**src/rtl/dds_pkg.sv**
```systemverilog
// dds_pkg: shared definitions for the DDS phase generator.
//   - quadrant encoding of the two phase MSBs
//   - quarter-wave ROM geometry helpers
//   - dither LFSR seed and tap mask (used only when DDS_DITHER_EN is defined)
package dds_pkg;

  // The two MSBs of the phase select one quarter of the sine period.
  typedef enum logic [1:0] {
    QUAD_0 = 2'd0,  // rising, positive
    QUAD_1 = 2'd1,  // falling, positive  (mirrored address)
    QUAD_2 = 2'd2,  // falling, negative
    QUAD_3 = 2'd3   // rising, negative   (mirrored address)
  } quad_e;

  localparam int          LFSR_W    = 16;
  localparam logic [15:0] LFSR_SEED = 16'hACE1;
  // Taps 16,14,13,11 mapped onto bit indices 15,13,12,10.
  localparam logic [15:0] LFSR_TAPS = 16'hB400;

  // Quarter ROM address width: two full-wave bits are spent on the quadrant.
  function automatic int rom_addr_w(input int lut_addr_w);
    return lut_addr_w - 2;
  endfunction

  function automatic int rom_depth(input int lut_addr_w);
    return 1 << (lut_addr_w - 2);
  endfunction

  // Quadrants 1 and 3 walk the quarter table backwards.
  function automatic logic quad_mirrored(input quad_e q);
    return (q == QUAD_1) || (q == QUAD_3);
  endfunction

  // Quadrants 2 and 3 are the negative half of the period.
  function automatic logic quad_negative(input quad_e q);
    return (q == QUAD_2) || (q == QUAD_3);
  endfunction

endpackage

```
**src/rtl/dds_sine_rom.sv**
```systemverilog
// dds_sine_rom: quarter-wave sine table with one registered read port.
// The table is generated at elaboration; entry i holds
//   round((2^(DATA_W-1)-1) * sin(2*pi*(i+0.5)/2^FULL_ADDR_W))
// The half-step offset keeps all four quadrants exactly symmetric, and since
// the largest magnitude is 2^(DATA_W-1)-1, negation downstream cannot overflow.
// Ports:
//   clk   in   system clock
//   rstn  in   synchronous active-low reset (clears the read register)
//   addr  in   quarter-table index, ADDR_W bits
//   data  out  registered signed sample magnitude, DATA_W bits
module dds_sine_rom
  import dds_pkg::*;
#(
  parameter int FULL_ADDR_W = 10,
  parameter int DATA_W      = 12,
  parameter int ADDR_W      = rom_addr_w(FULL_ADDR_W)
) (
  input  logic              clk,
  input  logic              rstn,
  input  logic [ADDR_W-1:0] addr,
  output logic [DATA_W-1:0] data
);

  localparam int  DEPTH = 1 << ADDR_W;
  localparam real PI    = 3.14159265358979323846;

  // Round half away from zero.
  function automatic logic signed [DATA_W-1:0] round_to_int(input real x);
    if (x >= 0.0) begin
      return DATA_W'($rtoi(x + 0.5));
    end
    return DATA_W'(-$rtoi(-x + 0.5));
  endfunction

  function automatic logic signed [DATA_W-1:0] rom_entry(input int i);
    real ang;
    real amp;
    ang = 2.0 * PI * (real'(i) + 0.5) / real'(1 << FULL_ADDR_W);
    amp = real'((1 << (DATA_W - 1)) - 1);
    return round_to_int(amp * $sin(ang));
  endfunction

  logic signed [DATA_W-1:0] rom_tbl [DEPTH];

  for (genvar gi = 0; gi < DEPTH; gi++) begin : g_rom
    assign rom_tbl[gi] = rom_entry(gi);
  end

  logic signed [DATA_W-1:0] data_p2;

  // ---- stage S2: registered table read ----
  always_ff @(posedge clk) begin
    if (!rstn) begin
      data_p2 <= '0;
    end else begin
      data_p2 <= rom_tbl[addr];
    end
  end

  assign data = data_p2;

endmodule

```
**src/rtl/dds_phase_gen.sv**
```systemverilog
// dds_phase_gen: 32-bit DDS phase accumulator followed by a quarter-wave
// sine lookup. Takes its tuning word from the SPI configuration block and
// drives the DAC/mixer path.
// Optional build macro: DDS_DITHER_EN adds a 16-bit LFSR to the lookup
// address (never to phase_out) to spread phase-truncation spurs.
// Ports:
//   clk           in   system clock
//   rstn          in   synchronous active-low reset
//   param_wen     in   one-cycle strobe, phase_fword valid this cycle
//   phase_fword   in   frequency tuning word, PHASE_WIDTH bits
//   en            in   accumulator advance enable
//   sync_clr      in   synchronous phase clear (priority over en)
//   phase_out     out  current accumulator value
//   sample_out    out  signed sine sample, AMP_WIDTH bits
//   sample_valid  out  sample_out comes from an enabled accumulator step
//   fword_active  out  tuning word currently applied by the accumulator
// Latency: accumulator value after edge N reaches sample_out after edge N+3.
module dds_phase_gen
  import dds_pkg::*;
#(
  parameter int PHASE_WIDTH    = 32,
  parameter int LUT_ADDR_WIDTH = 10,
  parameter int AMP_WIDTH      = 12
) (
  input  logic                   clk,
  input  logic                   rstn,
  input  logic                   param_wen,
  input  logic [PHASE_WIDTH-1:0] phase_fword,
  input  logic                   en,
  input  logic                   sync_clr,
  output logic [PHASE_WIDTH-1:0] phase_out,
  output logic [AMP_WIDTH-1:0]   sample_out,
  output logic                   sample_valid,
  output logic [PHASE_WIDTH-1:0] fword_active
);

  localparam int ROM_AW = rom_addr_w(LUT_ADDR_WIDTH);

  function automatic logic signed [AMP_WIDTH-1:0] apply_sign(
    input logic signed [AMP_WIDTH-1:0] mag,
    input logic                        neg
  );
    // Table magnitudes never reach -2^(AMP_WIDTH-1), so this cannot wrap.
    return neg ? -mag : mag;
  endfunction

  logic [PHASE_WIDTH-1:0] fword_q;
  logic [PHASE_WIDTH-1:0] acc_p0;
  logic                   vld_p0;

  // The add below reads fword_q before this edge's update, so a word loaded
  // together with en takes effect one step later.
  always_ff @(posedge clk) begin
    if (!rstn) begin
      fword_q <= '0;
    end else if (param_wen) begin
      fword_q <= phase_fword;
    end
  end

  // ---- stage S0: phase accumulator ----
  always_ff @(posedge clk) begin
    if (!rstn) begin
      acc_p0 <= '0;
      vld_p0 <= 1'b0;
    end else begin
      if (sync_clr) begin
        acc_p0 <= '0;
      end else if (en) begin
        acc_p0 <= acc_p0 + fword_q;
      end
      vld_p0 <= en & ~sync_clr;
    end
  end

  // Top LUT_ADDR_WIDTH bits of the (optionally dithered) lookup phase.
  logic [LUT_ADDR_WIDTH-1:0] look_hi;

`ifdef DDS_DITHER_EN
  logic [LFSR_W-1:0]      lfsr_q;
  logic [PHASE_WIDTH-1:0] look_sum;

  always_ff @(posedge clk) begin
    if (!rstn) begin
      lfsr_q <= LFSR_SEED;
    end else if (en) begin
      lfsr_q <= {lfsr_q[LFSR_W-2:0], ^(lfsr_q & LFSR_TAPS)};
    end
  end

  assign look_sum = acc_p0 + {{(PHASE_WIDTH-LFSR_W){1'b0}}, lfsr_q};
  assign look_hi  = look_sum[PHASE_WIDTH-1 -: LUT_ADDR_WIDTH];
`else
  assign look_hi  = acc_p0[PHASE_WIDTH-1 -: LUT_ADDR_WIDTH];
`endif

  quad_e             quad_s0;
  logic [ROM_AW-1:0] idx_s0;

  always_comb begin
    quad_s0 = quad_e'(look_hi[LUT_ADDR_WIDTH-1 -: 2]);
    idx_s0  = look_hi[ROM_AW-1:0];
    if (quad_mirrored(quad_s0)) begin
      idx_s0 = ~idx_s0;
    end
  end

  logic [ROM_AW-1:0] idx_p1;
  logic              neg_p1;
  logic              vld_p1;

  // ---- stage S1: quadrant fold ----
  always_ff @(posedge clk) begin
    if (!rstn) begin
      idx_p1 <= '0;
      neg_p1 <= 1'b0;
      vld_p1 <= 1'b0;
    end else begin
      idx_p1 <= idx_s0;
      neg_p1 <= quad_negative(quad_s0);
      vld_p1 <= vld_p0;
    end
  end

  logic [AMP_WIDTH-1:0] rom_p2;
  logic                 neg_p2;
  logic                 vld_p2;

  dds_sine_rom #(
    .FULL_ADDR_W (LUT_ADDR_WIDTH),
    .DATA_W      (AMP_WIDTH),
    .ADDR_W      (ROM_AW)
  ) u_rom (
    .clk  (clk),
    .rstn (rstn),
    .addr (idx_p1),
    .data (rom_p2)
  );

  // ---- stage S2: table read (register inside u_rom) ----
  always_ff @(posedge clk) begin
    if (!rstn) begin
      neg_p2 <= 1'b0;
      vld_p2 <= 1'b0;
    end else begin
      neg_p2 <= neg_p1;
      vld_p2 <= vld_p1;
    end
  end

  logic signed [AMP_WIDTH-1:0] sample_p3;
  logic                        vld_p3;

  // ---- stage S3: sign restore ----
  always_ff @(posedge clk) begin
    if (!rstn) begin
      sample_p3 <= '0;
      vld_p3    <= 1'b0;
    end else begin
      sample_p3 <= apply_sign($signed(rom_p2), neg_p2);
      vld_p3    <= vld_p2;
    end
  end

  assign phase_out    = acc_p0;
  assign fword_active = fword_q;
  assign sample_out   = sample_p3;
  assign sample_valid = vld_p3;

endmodule

```
**config.mk**
```make
export PLATFORM = asap7
export DESIGN_NAME = dds_phase_gen
export DESIGN_NICKNAME = d
export VERILOG_FILES = /design/src/rtl/dds_pkg.sv /design/src/rtl/dds_sine_rom.sv /design/src/rtl/dds_phase_gen.sv
export SDC_FILE = /design/constraint.sdc
export NUM_CORES = 1
export LEC_CHECK = 0
export ABC_AREA = 1
export BUFFER_PORTS_ARGS = -buffer_cell BUFx2_ASAP7_75t_R
export CAP_MARGIN = 20
export CORE_ASPECT_RATIO = 1.5
export CORE_UTILIZATION = 65
export CORNER = TC
export CTS_CLUSTER_DIAMETER = 30
export DETAILED_ROUTE_END_ITERATION = 16
export PLACE_DENSITY_LB_ADDON = 0.2
export SYNTH_ARGS = -nofsm -noshare
export SYNTH_HDL_FRONTEND = slang
export SYNTH_SLANG_ARGS = --single-unit
```
**constraint.sdc**
```tcl
# times in ps, capacitances in fF
create_clock -name clk -period 540 [get_ports clk]
set_input_delay 81 -clock clk [delete_from_list [all_inputs] [get_ports clk]]
set_output_delay 81 -clock clk [all_outputs]
set_load 5 [all_outputs]
```
==> run_results.csv, run 1 <==
group,metric,value,unit
clock_tree,ctsHtreeMaxLevel,3,
route,wl,3.27,mm
floorplan,pin_count,114,
power_and_ir_drop,p_comb_share,37.1,%
sta,clock.fmax,2460,MHz
layout,nets,1445,
sta,slew_viol_final,0,
synth,synth_nets,1377,
route,wl_per_cell,2.12,microns
sta,tns,0,ps
floorplan,initial_utilization,66.1,%
power_and_ir_drop,leakage,138,nW
synth,syn_inst,1339,
floorplan,die_h,20.4,microns
route,drtIter0Drc,179,
floorplan,die-area,290,sq um
sta,period_share,75.2,%
route,wl_m4,233,microns
synth,yosys.cell_types.count,36,
placement,portBuffers,113,
clock_tree,cts_made_buffers,9,
clock_tree,ctsRootBufferMaster,"BUFx4",
route,routed_via_density,7.13,
global_routing,grt_first_pass_wirelength,5.06,mm
setup_path,crit_fanout,13,
job,maxCapViolCount,0,
setup_path,cp-end-kind,"output port",
synth,synthesis.area,146,sq um
power_and_ir_drop,powerDensity,4040,mW/mm^2
sta,rsz0062_at_grt,"false",
floorplan,core.rowCount,67,
sta,period_needed,406,ps
route,drtPass1Iterations,4,
global_routing,grt_use_total,14.0,%
setup_path,cp.required,459,ps
worst_hold_path,hold_path_class,"primary input to register",
sta,hold_viol,0,
global_routing,grt_max_degree,54,
layout,post-route-util,70.7,%
power_and_ir_drop,power.total,0.630,mW
power_and_ir_drop,p_clk_share,22.1,%
power_and_ir_drop,peakVddDrop,1.68,mV
power_and_ir_drop,power.internal,0.375,mW
sta,relSlewSlack,26.3,%
layout,layout-drive-gt1-share,27.9,%
route,drc,0,
route,m3_length,1.90,mm
route,ant_nets,0,
layout,n_antenna_cell,0,
global_routing,first_global_vias,10400,
synth,postSynth.asyncResetShare,0,%
clock_tree,cts.sinks,101,
synth,seq_area_frac_synth,20.2,%
clock_tree,post_cts_resized,0,
clock_tree,clk_latency,73,ps
synth,synth_ff_type,"DFFHQNx1",
sta,setup-violations-final,0,
synth,avgSynthCellArea,0.109,sq um
outcome,outcome,"complete, no violations",
route,dr.max_layer_used,"M7",
sta,layout_setup_ws,134,ps
clock_tree,clockBufferDepth,2,
placement,hpwl,2.65,mm
power_and_ir_drop,p_sw,0.256,mW
power_and_ir_drop,swShare,40.6,%
clock_tree,ctsHoldBuffers,0,
clock_tree,cts.clk_slew.worst_paths,39,ps
synth,synth_warnings,1,
clock_tree,post-cts-setup-buffers,0,
placement,place.gp.congestion,0.638,
setup_path,critPathArrivalTime,325,ps
setup_path,critPathLaunchType,"register",
layout,final_cell_mix,"185 x INVx1, 175 x NAND2x1, 141 x NOR2x1",
power_and_ir_drop,power_frac_seq,40.8,%
setup_path,worst-setup-path-type,"register to output port",
synth,synth_seq_cells,101,
route,wl_m2,940,microns
sta,fin_worst_skew,7.53,ps
route,vias,11000,
layout,areaGrowthSynthToFinish,6.88,%
floorplan,die_w,14.2,microns
layout,fillers,1278,
global_routing,overflow,0,
layout,mostFrequentLayoutCell,"INVx1",
floorplan,core_area,221,sq um
clock_tree,cts_tree,"built",
sta,worstMarginPinSlew,236,ps
placement,place_ws,156,ps
-- flip-flops by register name, summed over array words and instances (netlist names) --
register and flops:
fword_active 32, idx_p1 8, neg_p1 1, neg_p2 1, phase_out 32, sample_out 12
sample_valid 1, u_rom.data 11, vld_p0 1, vld_p1 1, vld_p2 1
-- synth_stat cells (all sizes together) (2+ instances only) --
cell type | instances | share of area, %
AOI221 | 2 | 0.28
AND2 | 36 | 2.2
INV | 202 | 6.3
AOI21 | 127 | 10
NOR2 | 149 | 9.3
XOR2 | 39 | 4.3
NAND2 | 184 | 11
OAI21 | 119 | 9.5
XNOR2 | 23 | 2.5
BUF | 66 | 4.0
AOI211 | 3 | 0.36
MAJ | 5 | 0.45
AND3 | 28 | 1.7
NAND3 | 15 | 1.6
DFFHQN | 101 | 20
OA211 | 3 | 0.24
OR3 | 12 | 0.72
OR2 | 5 | 0.30
AO21 | 105 | 6.3
OA21 | 110 | 7.7
-- final timing paths --
path / start / to / slack [ps] / cells after the start
setup reg to reg: idx_p1[0]$_SDFF_PN0_ / u_rom.data[4]$_SDFF_PN0_ / 149 / 10
setup / recovery: phase_out[30]$_SDFFE_PP0P_ / phase_out[30] / 134 / 2
hold reg to reg: vld_p0$_SDFF_PN0_ / vld_p1$_SDFF_PN0_ / 41 / 1
hold / removal: phase_fword[28] / fword_active[28]$_SDFFE_PN0P_ / 23 / 2
-- power groups by stage --
stage,registers (mW),clock network [mW],logic (mW)
after floorplan,0.259,0,0.208
after global placement,0.267,0,0.231
after detailed placement,0.267,0,0.232
after CTS,0.257,0.140,0.233
after global routing,0.259,0.148,0.242
final,0.257,0.139,0.234
-- critical path, cell delays in order, from the launching register on --
cell	delay, ps
DFFHQNx1	116
INVx1	81
BUFx2	51
-- logic make-up after synthesis --
family          Yosys count  synth area share, %
flops                   101                 20.2
simple gates            429                 27.2
fa+ha+maj                 6                0.589
xor+xnor                 62                 6.82
buf+inv                 268                 10.3
compound gates          473                 34.9
-- metal layers --
metal / vias to the layer above / track usage, %
M6: 2 / 0.0453
M2: 5831 / 24.3
M1: 4432 / -
M3: 599 / 33.9
M5: 2 / 5.82
M7: - / 0.196
M4: 151 / 2.62
-- layout make-up --
cell class,count,area (sq um),share of cell area [%]
clock inverters,7,1.88,1.21
clock buffers,9,0.919,0.589
repair buffers,123,9.11,5.84
inverters,202,9.21,5.91
flip-flops and latches,101,29.5,18.9
multi-input cells,970,102,65.1
well taps,134,3.91,2.50
-- through the flow --
| stage | instances | hold WS, ps | cell area, sq um |
|---|---|---|---|
| floorplan | 1339 | 48.9 | 146 |
| global placement | 1530 | 49.3 | 153 |
| detailed placement | 1530 | 49.6 | 153 |
| CTS | 1546 | 21.8 | 156 |
| global route | 1546 | 19.1 | 156 |
| finish | 1546 | 23.3 | 156 |
Note: power is estimated with default switching activity, not from simulation.
==> run 2, diff against run 1 <==
- CORE_UTILIZATION: 65 -> 61
- clock period: 540 -> 390 ps (I/O delays scaled with it)
==> run_results.csv, run 2 (same netlist as run 1, synthesis figures left out) <==
group,metric,value,unit
route,vias,11300,
setup_path,cp_num_buf_inv,3,
setup_path,cp-end-kind,"output port",
setup_path,r2r_cells,11,
clock_tree,cts.clk_slew.worst_paths,34,ps
setup_path,cp.depth,3,
clock_tree,ctsRootBufferMaster,"BUFx4",
setup_path,crit_fanout,9,
setup_path,critPathLaunchType,"register",
global_routing,grt_use_total,13.8,%
clock_tree,cts_made_buffers,9,
power_and_ir_drop,leakage,141,nW
clock_tree,post_cts_resized,0,
route,ant_nets,0,
setup_path,critical_path.max_stage_delay,80,ps
floorplan,pin_count,114,
clock_tree,clk_latency,72,ps
job,maxCapViolCount,0,
global_routing,grt_first_pass_wirelength,5.29,mm
global_routing,overflow,0,
floorplan,die-area,306,sq um
floorplan,core.rowCount,69,
setup_path,crit_chain,"BUFx3 -> INVx1 -> BUFx2",
setup_path,cp.required,332,ps
global_routing,first_global_vias,10700,
clock_tree,cts.sinks,101,
sta,hold_viol,0,
placement,portBuffers,113,
route,wl_m4,232,microns
route,m3_length,1.95,mm
layout,fillers,1388,
sta,rsz0062_at_grt,"false",
setup_path,worst-setup-path-type,"register to output port",
sta,tns,0,ps
global_routing,grt_max_degree,54,
floorplan,core_area,234,sq um
sta,slew_viol_final,0,
layout,mostFrequentLayoutCell,"INVx1",
setup_path,critPathArrivalTime,297,ps
route,wl,3.44,mm
sta,period_share,91.2,%
sta,clock.fmax,2810,MHz
clock_tree,clockBufferDepth,2,
clock_tree,cts_tree,"built",
worst_hold_path,hold_path_class,"primary input to register",
route,wl_m2,949,microns
sta,period_needed,356,ps
floorplan,die_w,14.6,microns
placement,hpwl,2.83,mm
layout,final_cell_mix,"185 x INVx1, 175 x NAND2x1, 141 x NOR2x1",
sta,worstMarginPinSlew,178,ps
setup_path,slowest_stage,"DFFHQNx1",
route,drtPass1Iterations,6,
worst_hold_path,hold_path_depth,2,
layout,n_antenna_cell,0,
layout,layout-drive-gt1-share,28.7,%
power_and_ir_drop,powerDensity,5640,mW/mm^2
route,drc,0,
power_and_ir_drop,peakVddDrop,2.82,mV
sta,relSlewSlack,44.2,%
layout,post-route-util,67.1,%
outcome,outcome,"complete, no violations",
sta,setup-violations-final,0,
route,routed_via_density,7.20,
setup_path,cp_top_family,"buffers and inverters",
floorplan,initial_utilization,62.3,%
clock_tree,ctsHtreeMaxLevel,3,
floorplan,die_h,20.9,microns
placement,place.gp.congestion,0.635,
route,drtIter0Drc,142,
sta,fin_worst_skew,5.89,ps
route,dr.max_layer_used,"M5",
layout,areaGrowthSynthToFinish,7.76,%
route,wl_per_cell,2.20,microns
layout,nets,1460,
run 2: per-stage QoR:
step           worst slack, ps  std cells  hold slack, ps  total power [mW]  cell area, sq um
6_report                  34.5       1565            3.43             0.887               157
5_1_grt                   25.2       1565           0.101             0.911               157
4_1_cts                   33.8       1556            1.68             0.885               157
3_5_place_dp              72.8       1540            49.1             0.693               154
3_3_place_gp              76.8       1540            49.2             0.691               154
2_1_floorplan             83.9       1339            48.9             0.647               146
run 2: worst paths after layout:
kind / end / slack [ps] / start
min: fword_active[21]$_SDFFE_PN0P_ / 3 / phase_fword[21]
min reg2reg: vld_p1$_SDFF_PN0_ / 46 / vld_p0$_SDFF_PN0_
max reg2reg: u_rom.data[3]$_SDFF_PN0_ / 66 / idx_p1[0]$_SDFF_PN0_
max: phase_out[30] / 34 / phase_out[30]$_SDFFE_PP0P_
run 2: where the power goes:
part	switching, mW	internal, mW	total, mW
clock network	0.124	0.0797	0.203
registers	0.0255	0.327	0.353
logic	0.197	0.135	0.331
run 2: cell type report:
type | instances | area (sq um) | area share (%)
multi-input cells | 970 | 102 | 64.5
clock buffers | 11 | 1.43 | 0.909
well taps | 138 | 4.02 | 2.56
inverters | 202 | 9.21 | 5.86
repair buffers | 138 | 10.6 | 6.77
clock inverters | 5 | 1.01 | 0.640
flip-flops and latches | 101 | 29.5 | 18.7
run 2: worst reg2reg max path: cells and delay by family (launching register included):
family,cells,stage delay (ps)
AO/OA/AOI/OAI,2,41
buffers and inverters,2,63
flip-flops,1,53
AND/OR/NAND/NOR,7,157
run 2: what timing repair did:
action	4_1_cts	5_1_grt
hold buffers	0	9
setup buffers	0	0
hold endpoints to repair	0	9
run 2: per-layer routing:
metal	track usage [%]	vias to the layer above
M1	-	4461
M2	23.0	5989
M3	32.9	635
M4	2.27	188
M5	8.27	0
M6	0	0
M7	0	-
==> run 3, diff against run 2 <==
- PLACE_DENSITY: not set -> 0.92
- PLACE_DENSITY_LB_ADDON: 0.2 -> not set
- SYNTH_HIERARCHICAL: not set -> 1
- SYNTH_MINIMUM_KEEP_SIZE: not set -> 0
==> run_results.csv, run 3 <==
group,metric,value,unit
route,wl_per_cell,2.23,microns
placement,hpwl,2.96,mm
route,drc,0,
clock_tree,clk_latency,71,ps
clock_tree,ctsRootBufferMaster,"BUFx4",
power_and_ir_drop,leakage,148,nW
synth,avgSynthCellArea,0.112,sq um
power_and_ir_drop,peakVddDrop,1.91,mV
placement,portBuffers,113,
synth,synth_compound_area_share,34.7,%
outcome,outcome,"complete, no violations",
clock_tree,cts_tree,"built",
synth,postSynth.asyncResetShare,0,%
global_routing,grt_use_total,13.7,%
layout,fillers,1252,
placement,place.gp.congestion,0.644,
power_and_ir_drop,powerDensity,5400,mW/mm^2
synth,synth_comb_area_leader,"compound AO/OA/AOI/OAI gates",
sta,layout_setup_ws,35.3,ps
clock_tree,post_cts_resized,0,
sta,clock.fmax,2820,MHz
synth,yosysMostFrequentCell,"INVx1",
route,wl,3.63,mm
setup_path,critPathArrivalTime,296,ps
layout,nets,1514,
layout,multiInputGateArea,110,sq um
synth,synth_warnings,33,
setup_path,cp.required,332,ps
synth,synthAdderAreaFrac,0.217,%
synth,synth_ff_type,"DFFHQNx1",
worst_hold_path,hold_path_class,"primary input to register",
floorplan,die-area,322,sq um
floorplan,initial_utilization,62.2,%
layout,layout-drive-gt1-share,30.8,%
layout,n_antenna_cell,0,
synth,seq_area_frac_synth,19.0,%
sta,period_needed,355,ps
sta,tns,0,ps
global_routing,first_global_vias,11500,
floorplan,die_w,15.0,microns
setup_path,crit_fanout,9,
layout,areaGrowthSynthToFinish,7.35,%
floorplan,die_h,21.5,microns
synth,yosys.area_share.simple,28.9,%
clock_tree,clockBufferDepth,2,
setup_path,worst-setup-path-type,"register to output port",
clock_tree,cts_made_buffers,9,
synth,synth_xor_area_share,7.13,%
synth,synth_area_leaders,"DFFHQNx1 19%, AOI21x1 12%, OAI21x1 11%",
route,drtIter0Drc,167,
route,ant_nets,0,
job,maxCapViolCount,0,
clock_tree,cts.sinks,101,
clock_tree,cts.clk_slew.worst_paths,35,ps
synth,synth_nets,1423,
layout,seqCellArea,29.5,sq um
synth,netlist.area_leader.share,19.0,%
setup_path,cp-end-kind,"output port",
route,routed_via_density,7.30,
sta,setup-violations-final,0,
sta,fin_worst_skew,7.08,ps
layout,mostFrequentLayoutCell,"INVx1",
sta,relSlewSlack,33.1,%
synth,synth_commonest_cells,"180 x INVx1, 171 x NAND2x1, 158 x AOI21x1",
placement,place_ws,56.7,ps
sta,hold_viol,0,
sta,slew_viol_final,0,
global_routing,grt_first_pass_wirelength,5.61,mm
power_and_ir_drop,power.total,0.896,mW
sta,worstMarginPinSlew,214,ps
route,vias,11900,
route,drtPass1Iterations,4,
synth,synth_top_cell_by_area,"DFFHQNx1",
sta,period_share,90.9,%
synth,yosys.cell_types.count,38,
global_routing,overflow,0,
clock_tree,post-cts-setup-buffers,0,
synth,syn_inst,1385,
global_routing,grt_max_degree,56,
sta,rsz0062_at_grt,"false",
worst_hold_path,hold_path_depth,2,
synth,synthesis.area,155,sq um
setup_path,critPathLaunchType,"register",
floorplan,core_area,248,sq um
floorplan,core.rowCount,71,
layout,final_cell_mix,"178 x INVx1, 171 x NAND2x1, 158 x AOI21x1",
floorplan,pin_count,114,
setup_path,r2r_cells,12,
synth,synth_seq_cells,101,
clock_tree,ctsHtreeMaxLevel,3,
[run 3: cell types whose count changed after synthesis, sizes merged, moves of 4 or more]
cell	change
AOI21	+31
AND3	-8
AO21	-36
NOR2	+23
OAI21	+22
NAND2	+5
MAJ	-4
XNOR2	+5
[run 3: kinds of logic after synthesis]
family                     Yosys count
other                                1
adders and majority gates            2
AOI/OAI and AO/OA                  489
xor gates and xnor gates            68
and+or+nand+nor                    456
buffers and inverters              268
DFF                                101
[run 3: what timing repair did]
item,4_1_cts,5_1_grt
endpoints found under the hold margin,0,8
hold buffers,0,8
endpoints found under the setup margin,0,0
[run 3: final timing paths]
check,startpoint,endpoint,slack (ps)
setup / recovery,phase_out[30]$_SDFFE_PP0P_,phase_out[30],35
hold / removal,phase_fword[3],fword_active[3]$_SDFFE_PN0P_,5
setup reg to reg,idx_p1[0]$_SDFF_PN0_,u_rom/data[4]$_SDFF_PN0_,48
hold reg to reg,vld_p1$_SDFF_PN0_,vld_p2$_SDFF_PN0_,48
[run 3: power by group]
part / leakage [nW] / switching [mW] / internal [mW]
sequential: 22.7 / 0.0232 / 0.327
clock: 2.05 / 0.123 / 0.0578
combinational: 123 / 0.224 / 0.139
[run 3: layer usage]
layer	vias to the layer above	GRT usage (%)	share of wire (%)	wire (microns)
M6	2	0	0	0
M5	2	6.65	7.3	265
M7	-	0.229	0.19	7
M2	6196	23.3	27	991
M1	4604	-	-	-
M3	839	33.1	56	2030
M4	211	2.49	9.0	327
[run 3: area by class of cell]
cell class	count	share of cell area, %
Clock buffer	10	0.624
Clock inverter	6	0.659
Inverter	199	5.45
Multi-Input combinational cell	1015	66.1
Sequential cell	101	17.7
Tap cell	142	2.49
Tie cell	1	0.0264
Timing Repair Buffer	149	6.90
[run 3: worst max-delay path, stage by stage, from the launching register on]
cell      delay [ps]
DFFHQNx1          84
BUFx3             41
INVx1             51
BUFx2             46
[run 3: per-stage QoR]
| step | cell area, sq um | util [%] | hold WS (ps) | cells |
|---|---|---|---|---|
| after floorplan | 155 | - | 48.9 | 1385 |
| after global placement | 163 | 65.7 | 49.1 | 1599 |
| after detailed placement | 163 | 65.7 | 49.2 | 1599 |
| after CTS | 165 | 66.6 | 1.73 | 1615 |
| after global routing | 166 | 66.8 | 0.321 | 1623 |
| final | 166 | 66.8 | 4.77 | 1623 |
